**src/rtl/usb_rx_unstuff.sv**
```systemverilog
// USB receive front end: NRZI decode, SYNC hunt, bit unstuffing and EOP framing.
// Emits unstuffed bits with zero latency alongside done/rx_err strobes for the packet decoder.
module usb_rx_unstuff #(
  parameter int MAX_BITS   = 99,
  parameter int STUFF_RUN  = 6,
  parameter int IDLE_J_RUN = 8
) (
  input  logic       clk,
  input  logic       rst,
  input  logic       sample_en,
  input  logic       dp,
  input  logic       dm,
  output logic       bit_out,
  output logic       bit_avail,
  output logic       done,
  output logic       rx_err,
  output logic [6:0] bit_count,
  output logic       busy
);

  localparam int ONES_W = $clog2(STUFF_RUN + 1);
  localparam int JRUN_W = $clog2(IDLE_J_RUN + 1);

  typedef enum logic [2:0] {IDLE, DATA, EOP1, EOP2, ERR} state_t;

  state_t              state_reg, state_next;
  logic                prev_j_reg, prev_j_next;
  logic [ONES_W-1:0]   ones_reg, ones_next;
  logic [7:0]          hist_reg, hist_next;
  logic [3:0]          hist_cnt_reg, hist_cnt_next;
  logic [6:0]          count_reg, count_next;
  logic [JRUN_W-1:0]   jrun_reg, jrun_next;
  logic                se0_seen_reg, se0_seen_next;

  logic line_se0, line_se1, is_j, is_k, d, adv;
  logic emit, done_c, err_c;
  logic [7:0] hist_shift;

  // SE1 shares the SE0 path for EOP purposes; DATA singles it out as a framing error.
  assign line_se0   = (dp == dm);
  assign line_se1   = dp & dm;
  assign is_j       = dp & ~dm;
  assign is_k       = ~dp & dm;
  assign d          = ~(dp ^ prev_j_reg);
  assign adv        = sample_en & ~rst;
  assign hist_shift = {hist_reg[6:0], d};

  always_comb begin
    state_next    = state_reg;
    prev_j_next   = prev_j_reg;
    ones_next     = ones_reg;
    hist_next     = hist_reg;
    hist_cnt_next = hist_cnt_reg;
    count_next    = count_reg;
    jrun_next     = jrun_reg;
    se0_seen_next = se0_seen_reg;
    emit          = 1'b0;
    done_c        = 1'b0;
    err_c         = 1'b0;

    if (adv) begin
      if (!line_se0)
        prev_j_next = dp;
      case (state_reg)
        IDLE: begin
          if (line_se0) begin
            hist_next     = 8'd0;
            hist_cnt_next = 4'd0;
          end else begin
            hist_next     = hist_shift;
            hist_cnt_next = (hist_cnt_reg == 4'd8) ? 4'd8 : hist_cnt_reg + 4'd1;
            // An all-zero history left by reset would otherwise match on the first J.
            if (hist_cnt_reg >= 4'd7 && hist_shift == 8'b0000_0001) begin
              state_next = DATA;
              count_next = 7'd0;
              ones_next  = ONES_W'(1);
            end
          end
        end
        DATA: begin
          if (line_se1) begin
            state_next = ERR;
            err_c      = 1'b1;
          end else if (line_se0) begin
            state_next = EOP1;
          end else if (ones_reg == ONES_W'(STUFF_RUN)) begin
            if (d) begin
              state_next = ERR;
              err_c      = 1'b1;
            end else begin
              ones_next = '0;
            end
          end else if (count_reg == 7'(MAX_BITS)) begin
            state_next = ERR;
            err_c      = 1'b1;
          end else begin
            emit       = 1'b1;
            count_next = count_reg + 7'd1;
            ones_next  = d ? ones_reg + ONES_W'(1) : '0;
          end
        end
        EOP1: begin
          if (line_se0) begin
            state_next = EOP2;
          end else begin
            state_next = ERR;
            err_c      = 1'b1;
          end
        end
        EOP2: begin
          if (is_j) begin
            state_next = IDLE;
            if (count_reg >= 7'd8) done_c = 1'b1;
            else                   err_c  = 1'b1;
          end else begin
            state_next = ERR;
            err_c      = 1'b1;
          end
        end
        ERR: begin
          if (is_j) begin
            se0_seen_next = 1'b0;
            if (se0_seen_reg || jrun_reg == JRUN_W'(IDLE_J_RUN - 1))
              state_next = IDLE;
            else
              jrun_next = jrun_reg + JRUN_W'(1);
          end else if (is_k) begin
            jrun_next     = '0;
            se0_seen_next = 1'b0;
          end else begin
            jrun_next     = '0;
            se0_seen_next = 1'b1;
          end
        end
        default: state_next = IDLE;
      endcase

      if (state_next == ERR && state_reg != ERR) begin
        jrun_next     = '0;
        se0_seen_next = 1'b0;
      end
      if (state_next == IDLE && state_reg != IDLE) begin
        hist_next     = 8'd0;
        hist_cnt_next = 4'd0;
      end
    end
  end

  always_ff @(posedge clk) begin
    if (rst) begin
      state_reg    <= IDLE;
      prev_j_reg   <= 1'b1;
      ones_reg     <= '0;
      hist_reg     <= 8'd0;
      hist_cnt_reg <= 4'd0;
      count_reg    <= 7'd0;
      jrun_reg     <= '0;
      se0_seen_reg <= 1'b0;
    end else begin
      state_reg    <= state_next;
      prev_j_reg   <= prev_j_next;
      ones_reg     <= ones_next;
      hist_reg     <= hist_next;
      hist_cnt_reg <= hist_cnt_next;
      count_reg    <= count_next;
      jrun_reg     <= jrun_next;
      se0_seen_reg <= se0_seen_next;
    end
  end

  assign bit_avail = emit;
  assign bit_out   = emit & d;
  assign done      = done_c;
  assign rx_err    = err_c;
  assign bit_count = count_reg;
  assign busy      = (state_reg == DATA) || (state_reg == EOP1) || (state_reg == EOP2);

endmodule

```
**config.mk**
```make
export PLATFORM = asap7
export DESIGN_NAME = usb_rx_unstuff
export DESIGN_NICKNAME = d
export VERILOG_FILES = /design/src/rtl/usb_rx_unstuff.sv
export SDC_FILE = /design/constraint.sdc
export NUM_CORES = 1
export LEC_CHECK = 0
export BUFFER_PORTS_ARGS = -buffer_cell BUFx2_ASAP7_75t_R
export CORE_ASPECT_RATIO = 0.5
export CORE_MARGIN = 1.5
export CORE_UTILIZATION = 26
export CORNER = BC
export CTS_BUF_LIST = BUFx16f_ASAP7_75t_R
export DETAILED_ROUTE_END_ITERATION = 12
export SETUP_SLACK_MARGIN = 20.0
export SYNTH_ARGS = -nofsm -noshare
export SYNTH_HDL_FRONTEND = slang
export SYNTH_SLANG_ARGS = --single-unit
```
**constraint.sdc**
```tcl
# times in ps, capacitances in fF
create_clock -name clk -period 312 [get_ports clk]
set_input_delay 0 -clock clk [delete_from_list [all_inputs] [get_ports clk]]
set_output_delay 0 -clock clk [all_outputs]
set_load 0.5 [all_outputs]
```
# Word level (Yosys, flattened, before mapping)
# Index checks and enable logic that the tools add are counted.
[totals]
regBits = 30
input_bits = 5
out_inout_bits = 12
word_cells = 128
[op_classes]
add_sub_neg = 4
n_lt_le_gt_ge = 2
n_eq_ne = 21
mux = 64
bitwise_logic = 11
reduce_logical = 18
[op_table]
columns = ["operator", "n"]
rows = [
  ["$mux W7", 9],
  ["$mux W3", 20],
  ["$mux W4", 8],
  ["$mux W1", 23],
  ["$reduce_and A8 Y1", 2],
  ["$pmux W3 S5", 1],
  ["$pmux W7 S2", 1],
  ["$ne A2 B2 Y1 const B", 6],
  ["$eq A3 B3 Y1 const B", 3],
  ["$ne A3 B3 Y1 const B", 3],
  ["$add A4 B1 Y4 const B", 2],
  ["$eq A8 B1 Y1 const B", 1],
  ["$add A7 B1 Y7 const B", 1],
  ["$eq A7 B7 Y1 const B", 1],
  ["$ge A7 B4 Y1 const B", 1],
  ["$eq A3 B2 Y1 const B", 2],
  ["$logic_not A3 Y1", 2],
  ["$pmux W3 S2", 1],
  ["$reduce_and A2 Y1", 3],
  ["$reduce_bool A2 Y1", 3],
  ["$and A1 B1 Y1", 5],
  ["$not A1 Y1", 5],
  ["$eq A4 B3 Y1 const B", 1],
  ["$eq A4 B4 Y1 const B", 1],
  ["other kinds (11)", 15],
]

# Longest topological paths before layout
# Gate-level depths: netlist of the first run.
[depth]
word_depth = 12
mapped_depth = 9
mapped_depth_nobuf = 8

# Worst setup path after synthesis of the first run
# OpenSTA, ideal clock, no wires.
[synth_timing]
path_kind = "register to register"
startpoint = "reg count_reg[0], in the netlist bit_count[0]"
endpoint = "reg hist_reg[6]"
setup_time_ps = 13.3
arrival_ps = 213.0
t_required_ps = 298.7
slack_ps = 85.7
stages_incl_launch_ff = 9
n_path_buf = 1
synth_period_minus_slack_ps = 226.3
path_cell_list = "DFFHQNx1 -> OR2x2 -> OR5x1 -> AO21x1 -> OAI21x1 -> NOR2x2 -> AO221x2 -> BUFx6f -> OAI22x1"
[synth_via]
elab_chain_len = 11
elab_cells_between_ends = 12
cone_classes = "eq/ne (1); mux (7); reduce/logical (4)"
[synth_lines]
columns = ["element", "line", "rtl"]
rows = [
  ["from (decl)", "31", "logic [6:0] count_reg, count_next;"],
  ["from (signal assigned)", "165", "count_reg <= count_next;"],
  ["$eq A7 B7 Y1 (*)", "93", "end else if (count_reg == 7'(MAX_BITS)) begin"],
  ["$mux W3 (*)", "93", ""],
  ["$mux W3 (*)", "86", "end else if (ones_reg == ONES_W'(STUFF_RUN)) begin"],
  ["$mux W3 (*)", "84", "end else if (line_se0) begin"],
  ["$mux W3 (*)", "81", "if (line_se1) begin"],
  ["$pmux W3 S5 (*)", "64", "case (state_reg)"],
  ["$mux W3 (*)", "61", "if (adv) begin"],
  ["$logic_not A3 Y1 (*)", "142", "if (state_next == IDLE && state_reg != IDLE) begin"],
  ["$logic_and A1 B1 Y1 (*)", "142", ""],
  ["$reduce_bool A2 Y1 (no line)", "--", ""],
  ["$reduce_and A2 Y1 (no line)", "--", ""],
  ["to (signal assigned)", "163", "hist_reg <= hist_next;"],
  ["to (decl)", "29", "logic [7:0] hist_reg, hist_next;"],
]
# Mark *: on every way between the ends. The rest lies on a longest branch, timed or not. The select of a mux whose other input is x is not followed.
# A chain may end at the register's enable or synchronous reset.

# Worst setup path after layout of the first run
[layout_timing]
startpoint = "reg count_reg[0], in the netlist bit_count[0]"
endpoint = "reg hist_reg[2]"
# Same word-level chain as after synthesis.

==> results of run 1 <==
## through the flow
stage	utilization	hold WS [ps]	setup slack, ps	cell area, sq um
2_1_floorplan	-	12.2	85.7	26.0
3_3_place_gp	0.293	22.3	77.9	27.8
3_5_place_dp	0.293	23.2	74.1	27.8
4_1_cts	0.313	0.987	70.4	29.8
5_1_grt	0.313	2.24	62.1	29.8
6_report	0.313	0.401	69.4	29.8
## cells by family after synthesis
family / after synthesis / share of synthesized area
flops: 30 / 0.336
buf+inv: 30 / 0.0677
simple gates: 78 / 0.272
xor+xnor: 6 / 0.0381
compound gates: 64 / 0.286
## metal layers
layer | vias up | routed length, um | GRT usage
M7 | - | 0 | 0
M6 | 0 | 0 | 0
M5 | 0 | 16 | 0.0117
M4 | 23 | 27 | 0.00998
M3 | 85 | 249 | 0.0741
M2 | 1039 | 198 | 0.0752
M1 | 753 | - | -
## worst paths after layout
| check | startpoint | end | slack, ps | cells after the start |
|---|---|---|---|---|
| worst min register to register | jrun_reg[2] | jrun_reg[2] | 36 | 1 |
| worst min-delay path | rst | bit_count[4] | 0.4 | 3 |
| worst max register to register | bit_count[0] | hist_reg[2] | 69 | 7 |
| worst max-delay path | bit_count[0] | hist_reg[2] | 69 | 7 |
## power breakdown
part / internal, mW / switching [mW]
clock: 0.148 / 0.0698
combinational: 0.0200 / 0.0273
sequential: 0.151 / 0.00547
## synthesized netlist by cell type
| cell type | number | area share |
|---|---|---|
| DFFHQNx1 | 30 | 0.34 |
| NAND2x1 | 21 | 0.071 |
| INVx1 | 20 | 0.034 |
| AO21x1 | 15 | 0.050 |
| OA21x2 | 13 | 0.051 |
| OR3x1 | 11 | 0.037 |
| OAI22x1 | 10 | 0.056 |
| AOI21x1 | 9 | 0.040 |
| NOR2x1 | 9 | 0.030 |
| OR2x2 | 9 | 0.030 |
| AND3x1 | 8 | 0.027 |
| AND2x2 | 7 | 0.024 |
| AND4x1 | 7 | 0.027 |
| OAI21x1 | 6 | 0.027 |
| BUFx2 | 5 | 0.014 |
| AOI211x1 | 3 | 0.020 |
| OA211x2 | 3 | 0.013 |
| OR4x1 | 3 | 0.012 |
| XNOR2x2 | 3 | 0.018 |
| AO22x1 | 2 | 0.010 |
| BUFx3 | 2 | 0.0067 |
| BUFx6f | 2 | 0.011 |
| AND5x1 | 1 | 0.0045 |
| AO21x2 | 1 | 0.0039 |
| AO221x2 | 1 | 0.0062 |
| AOI221x1 | 1 | 0.0078 |
| INVx2 | 1 | 0.0022 |
| NOR2x2 | 1 | 0.0056 |
| OR5x1 | 1 | 0.0045 |
| XNOR2x1 | 1 | 0.0067 |
| XOR2x1 | 1 | 0.0067 |
| XOR2x2 | 1 | 0.0062 |
## critical path: cells and delay by family, from the launching register on
kind | cells | cell delay, ps
and+or+nand+nor | 3 | 80
AOI/OAI and AO/OA | 4 | 102
DFF | 1 | 43
## layout make-up
class                           instances  area, sq um
Clock buffer                            5         1.60
Clock inverter                          3        0.175
Fill cell                             434         65.4
Inverter                               21        0.933
Multi-Input combinational cell        148         15.5
Sequential cell                        30         8.75
Tap cell                               50         1.46
Timing Repair Buffer                   18         1.31
## cell usage in the layout, fill, tap and decap left out
master    Yosys  routed
DFFHQNx1     30      30
OA211x2       3       3
OR5x1         1       1
AO21x2        1       1
INVx2         1       4
XNOR2x2       3       3
NOR2x2        1       1
AOI21x1       9       9
NOR2x1        9       9
XOR2x1        1       1
OR4x1         3       3
AOI221x1      1       1
AND5x1        1       1
OR3x1        11      11
XOR2x2        1       1
OAI22x1      10      10
NAND2x1      21      21
BUFx16f       0       5
AND2x2        7       7
OAI21x1       6       6
OR2x2         9       9
AND3x1        8       8
AO22x1        2       2
XNOR2x1       1       1
AOI211x1      3       3
AND4x1        7       7
BUFx2         5      18
INVx1        20      20
AO221x2       1       1
AO21x1       15      15
OA21x2       13      13
## timing repair
| action | in CTS | in global routing |
|---|---|---|
| gates resized for setup | 0 | 0 |
| hold buffers | 2 | 0 |
| hold endpoints to repair | 6 | 0 |
==> impl_metrics.tcl, run 1 <==
set metrics [dict create \
    rsz0062_at_grt "false" \
    grt_pass1_vias 1746 \
    vias 1900 \
    ys_types 32 \
    avgViaCountPerCell 6.91 \
    path_max_fanout 11 \
    start_util 0.274 \
    layout.nets 229 \
    end_kind "flip-flop" \
    grt_overflow 0 \
    total_power_mw 0.422 \
    instances_no_fill 275 \
    ant_nets 0 \
    drc 0 \
    slowest_delay_ps 45 \
    cellPowerDensity_nw_per_um2 14200 \
    syn_area_sq_um 26.0 \
    grt_pass1_wl_um 810 \
    detail_route.iter0.violations 33 \
    setup.worst_path.start_class "flip-flop" \
    drive_above_1_share 0.293 \
    area_growth_pct 14.3 \
    setup_violations 0 \
    rows 25 \
    io-pin-count 17 \
    n_antenna_cell 0 \
    syn_inst 208 \
    syn_area_per_cell_sq_um 0.125 \
    cts_tree "done" \
    fin_crit_ps 243 \
    final.setup.tns_ps 0 \
    die_y_um 10.1 \
    max_clock_freq_ghz 4.12 \
    insertion_delay_ps 31 \
    path_cells "OR2x2 -> OR5x1 -> AO21x1 -> OAI21x1 -> NOR2x2 -> AO221x2 -> OAI22x1" \
    crit_type "flip-flop to flip-flop" \
    max_cap_viol_count 0 \
    clockRootBuffer "BUFx16f" \
    min_path_type "input pin to flip-flop" \
    fin_crit_sh 0.778 \
    track_usage 0.0355 \
    clk_pin_slew_ps 8 \
    die_area_sq_um 173 \
    clock_skew_ps 2.39 \
    synth_nets 213 \
    firstDrtPassIters 2 \
    maxSlewHeadroom 0.703 \
    die_w_um 17.2 \
    core_sq_um 95.1 \
    peakVddDrop_mv 3.68 \
    run_status "finished, final reports clean" \
    wl_per_cell_um 1.79 \
    total_leakage_power_nw 19.0 \
    drv_slew 0 \
    cts_setup_buffers 0 \
    worst_pin_slew_ps 95.0 \
    clock_path_buffers 2 \
    grt_max_degree 13 \
    htree_levels 2 \
    ys_warn_count 1 \
    numClockSinks 30 \
    hold_violations 0 \
    dp_hpwl_um 364 \
    cp.arrival_ps 260 \
    dp.cells 265 \
    crit_path_top_delay_cell "AO221x2" \
    numCtsBuffers 5 \
    cp.required_ps 330 \
    gp_congestion 0.545 \
    yosys_register_bits 30 \
    port_buffers 16 \
    wirelength_um 491 \
    synth_sequential_area_ratio 0.336 \
]
(Power assumes the default switching activity.)
==> run 2: changes to the inputs <==
==> constraint.sdc (replaced) <==
# times in ps, capacitances in fF
create_clock -name clk -period 220 [get_ports clk]
set_input_delay 0 -clock clk [delete_from_list [all_inputs] [get_ports clk]]
set_output_delay 0 -clock clk [all_outputs]
set_load 0.5 [all_outputs]
==> impl_metrics.tcl, run 2 (synthesized netlist as in run 1, its figures left out) <==
set metrics [dict create \
    ant_nets 0 \
    path_max_fanout 6 \
    wl_per_cell_um 1.66 \
    clock_skew_ps 2.49 \
    port_buffers 16 \
    clock_path_buffers 2 \
    numCtsBuffers 5 \
    slowest_delay_ps 44 \
    design_area_sq_um 34.4 \
    drive_above_1_share 0.436 \
    gp_congestion 0.520 \
    min_from "sample_en" \
    multiInputGateArea_sq_um 15.8 \
    max_cap_viol_count 0 \
    detail_route.iter0.violations 48 \
    clockRootBuffer "BUFx16f" \
    io-pin-count 17 \
    total_power_mw 0.618 \
    start_util 0.274 \
    fin_crit_ps 214 \
    setup.worst_path.start_class "flip-flop" \
    dp_hpwl_um 398 \
    cts_tree "done" \
    cellPowerDensity_nw_per_um2 18000 \
    final.setup.tns_ps 0 \
    path_cells "XOR2x1 -> AND4x1 -> AND4x1 -> AO21x2 -> AOI211x1 -> AO221x2 -> OAI22x1" \
    total_leakage_power_nw 25.6 \
    final_cell_mix "45 x BUFx3, 27 x DFFHQNx1, 20 x INVx1, 20 x NAND2x1, 17 x BUFx2" \
    die_area_sq_um 173 \
    track_usage 0.0390 \
    reg2reg_setup_slack_ps 6 \
    drc 0 \
    end_kind "flip-flop" \
    die_y_um 10.1 \
    critPathBufInv 0 \
    wirelength_um 535 \
    crit_path_top_delay_cell "DFFHQNx2" \
    regArea_sq_um 8.79 \
    worst_pin_slew_ps 44.5 \
    layout.nets 277 \
    r2r_start "prev_j_reg" \
    rsz0062_at_grt "true" \
    fillerInstances 433 \
    core_sq_um 95.1 \
    path_delay_family "compound AO/OA/AOI/OAI gates" \
    rows 25 \
    htree_levels 2 \
    min_path_type "input pin to flip-flop" \
    final_common_cell "BUFx3" \
    fin_crit_sh 0.973 \
    grt_pass1_wl_um 880 \
    insertion_delay_ps 32 \
    area_growth_pct 32.0 \
    vias 2099 \
    avgViaCountPerCell 6.50 \
    max_clock_freq_ghz 4.67 \
    critical_path.startpoint "prev_j_reg" \
    firstDrtPassIters 4 \
    grt_max_degree 12 \
    maxSlewHeadroom 0.861 \
    setup_violations 0 \
    drv_slew 0 \
    cp.required_ps 239 \
    grt_pass1_vias 1951 \
    numClockSinks 30 \
    crit_type "flip-flop to flip-flop" \
    hold_violations 0 \
    die_w_um 17.2 \
    n_antenna_cell 0 \
    run_status "finished, final reports clean" \
    cp.arrival_ps 233 \
    grt_overflow 0 \
    crit_top_cell "AND4x1" \
    clk_pin_slew_ps 7 \
    peakVddDrop_mv 4.42 \
    post_dp_cell_area_sq_um 30.8 \
    holdWs_ps 4.10 \
]
## run 2: cell types whose count changed in the layout (fill, tap and decap cells not counted), sizes merged
cell   previous run  this run
AO221             1         2
BUF              23        70
## run 2: area by class of cell
type                            instances  area share
Inverter                               21      0.0280
Clock inverter                          3     0.00466
Timing Repair Buffer                   65       0.162
Tap cell                               50      0.0424
Sequential cell                        30       0.256
Clock buffer                            5      0.0466
Multi-Input combinational cell        149       0.460
## run 2: final timing paths
kind / cells past startpoint / end
setup / recovery: 7 / hist_reg[6]
hold / removal: 3 / state_reg[0]
setup reg to reg: 7 / hist_reg[6]
hold reg to reg: 1 / hist_reg[6]
## run 2: worst register-to-register path: stages (launching register included)
cell and delay (ps):
DFFHQNx2 44, XOR2x1 19, AND4x1 23, AND4x1 27, AO21x2 18, AOI211x1 17, AO221x2 39, OAI22x1 15
## run 2: power breakdown
| group | total, mW | leakage (nW) | internal, mW | switching, mW |
|---|---|---|---|---|
| registers | 0.219 | 5.02 | 0.215 | 0.00431 |
| clock network | 0.306 | 1.71 | 0.210 | 0.0961 |
| logic | 0.0924 | 18.9 | 0.0444 | 0.0480 |
| total | 0.618 | 25.6 | 0.469 | 0.148 |
## run 2: metrics by stage
stage | std cells | util | setup slack, ps
finish | 323 | 0.361 | 5.95
global route | 323 | 0.361 | 0.0366
CTS | 313 | 0.351 | 7.25
detailed placement | 298 | 0.324 | 1.22
global placement | 298 | 0.324 | 3.51
floorplan | 208 | - | 0.165
## run 2: layer usage
layer / track usage / share of wire / routed length [um]
M5: 0.0129 / 0.037 / 20
M2: 0.0852 / 0.41 / 218
M6: 0 / 0 / 0
M3: 0.0787 / 0.48 / 259
M7: 0 / 0 / 0
M4: 0.0118 / 0.067 / 36
## run 2: repair_timing
action                                  4_1_cts  5_1_grt
setup buffers                                 5       10
resized for setup                             6        3
hold endpoints to repair                      8        0
gates cloned                                  1        0
pin swaps                                    13       12
hold buffers                                  1        0
endpoints found under the setup margin       26       28
==> run 3: changes to the inputs <==
--- a/config.mk
+++ b/config.mk
@@ -5,6 +5,7 @@
 export SDC_FILE = /design/constraint.sdc
 export NUM_CORES = 1
 export LEC_CHECK = 0
+export ABC_CLOCK_PERIOD_IN_PS = 220
 export BUFFER_PORTS_ARGS = -buffer_cell BUFx2_ASAP7_75t_R
 export CORE_ASPECT_RATIO = 0.5
 export CORE_MARGIN = 1.5
==> constraint.sdc (replaced) <==
# times in ps, capacitances in fF
create_clock -name clk -period 220 [get_ports clk]
set_input_delay 22 -clock clk [delete_from_list [all_inputs] [get_ports clk]]
set_output_delay 22 -clock clk [all_outputs]
set_load 0.5 [all_outputs]
==> impl_metrics.tcl, run 3 (synthesized netlist as in run 1, its figures left out) <==
set metrics [dict create \
    clock_path_buffers 2 \
    min_path_type "input pin to flip-flop" \
    die_y_um 10.1 \
    die_area_sq_um 173 \
    violations "negative setup slack" \
    pre_cts_slack_ps 1.60 \
    port_buffers 16 \
    avgViaCountPerCell 6.24 \
    htree_levels 2 \
    cp.required_ps 245 \
    area_growth_pct 37.4 \
    numCtsBuffers 5 \
    max_clock_freq_ghz 4.41 \
    clockRootBuffer "BUFx16f" \
    grt_pass1_vias 2054 \
    holdWs_ps 19.1 \
    gp_congestion 0.521 \
    track_usage 0.0405 \
    fin_crit_sh 1.03 \
    insertion_delay_ps 31 \
    total_power_mw 0.622 \
    cts_tree "done" \
    grt_overflow 0 \
    peakVddDrop_mv 9.33 \
    path_max_fanout 4 \
    crit_path_top_delay_cell "DFFHQNx1" \
    rows 25 \
    ant_nets 0 \
    slowest_delay_ps 37 \
    final_common_cell "BUFx3" \
    worst_pin_slew_ps 46.6 \
    vias 2073 \
    setup_violations 10 \
    crit_type "flip-flop to flip-flop" \
    grt_pass1_wl_um 923 \
    maxSlewHeadroom 0.854 \
    end_kind "flip-flop" \
    cellPowerDensity_nw_per_um2 17400 \
    drc 0 \
    final_util 0.376 \
    n_antenna_cell 0 \
    setup_ws_ps -6.60 \
    drive_above_1_share 0.465 \
    firstDrtPassIters 2 \
    io-pin-count 17 \
    start_util 0.274 \
    final_cell_mix "51 x BUFx3, 27 x DFFHQNx1, 20 x INVx1" \
    clk_pin_slew_ps 8 \
    path_cells "OR2x2 -> OR5x1 -> BUFx3 -> BUFx3 -> AO21x1 -> AO21x2 -> BUFx6f -> NAND2x2 -> BUFx6f -> NAND2x1 -> OA211x2" \
    hold_violations 0 \
    total_leakage_power_nw 27.9 \
    cp.arrival_ps 252 \
    dp_hpwl_um 408 \
    wl_per_cell_um 1.71 \
    die_w_um 17.2 \
    layout.nets 286 \
    core_sq_um 95.1 \
    max_cap_viol_count 0 \
    setup.worst_path.start_class "flip-flop" \
    grt_max_degree 12 \
    rsz0062_at_grt "true" \
    clock_skew_ps 2.30 \
    drv_slew 0 \
    numClockSinks 30 \
    detail_route.iter0.violations 47 \
    run_status "finished, violations left" \
    fin_crit_ps 227 \
    cts_hold_buf 0 \
    wirelength_um 568 \
]
run 3: worst paths after layout:
kind,start,endpoint,slack [ps],depth (start not counted)
worst max-delay path,bit_count[1],ones_reg[0],-7,11
worst max register to register,bit_count[1],ones_reg[0],-7,11
worst min register to register,jrun_reg[2],jrun_reg[2],36,1
worst min-delay path,rst,bit_count[4],19,3
run 3: what timing repair did:
| action | in CTS | in global routing |
|---|---|---|
| pin swaps | 24 | 26 |
| setup endpoints to repair | 22 | 30 |
| gates cloned | 0 | 1 |
| resized for setup | 13 | 7 |
| setup buffers | 20 | 3 |
run 3: per-stage QoR:
step,TNS (ps),area (sq um),cells
global route,-106,35.8,332
CTS,-36.1,35.1,328
finish,-21.1,35.8,332
floorplan,0,26.1,208
global placement,0,31.0,300
detailed placement,0,31.0,300
run 3: power by group:
group	switching, mW	internal [mW]	leakage, nW
registers	0.00457	0.215	5.02
logic	0.0489	0.0477	21.2
clock network	0.0960	0.210	1.71
total	0.149	0.473	27.9
run 3: layout make-up:
| class | instances | area, sq um |
|---|---|---|
| Sequential cell | 30 | 8.79 |
| Clock inverter | 3 | 0.160 |
| Multi-Input combinational cell | 149 | 16.0 |
| Timing Repair Buffer | 74 | 6.87 |
| Inverter | 21 | 0.948 |
| Tap cell | 50 | 1.46 |
| Fill cell | 439 | 59.4 |
| Clock buffer | 5 | 1.60 |
run 3: critical path: cells and delay by family (launching register included):
kind                   cells  cell delay, ps
AND/OR/NAND/NOR            4              66
buffers and inverters      4              57
AO/OA/AOI/OAI              3              58
flip-flops                 1              37
run 3: per-layer routing:
layer / up-vias / routed length, um / GRT usage
M1: 870 / - / -
M2: 1123 / 227 / 0.0842
M3: 64 / 299 / 0.0892
M4: 16 / 27 / 0.0113
M5: 0 / 14 / 0.00974
M6: 0 / 0 / 0
M7: - / 0 / 0
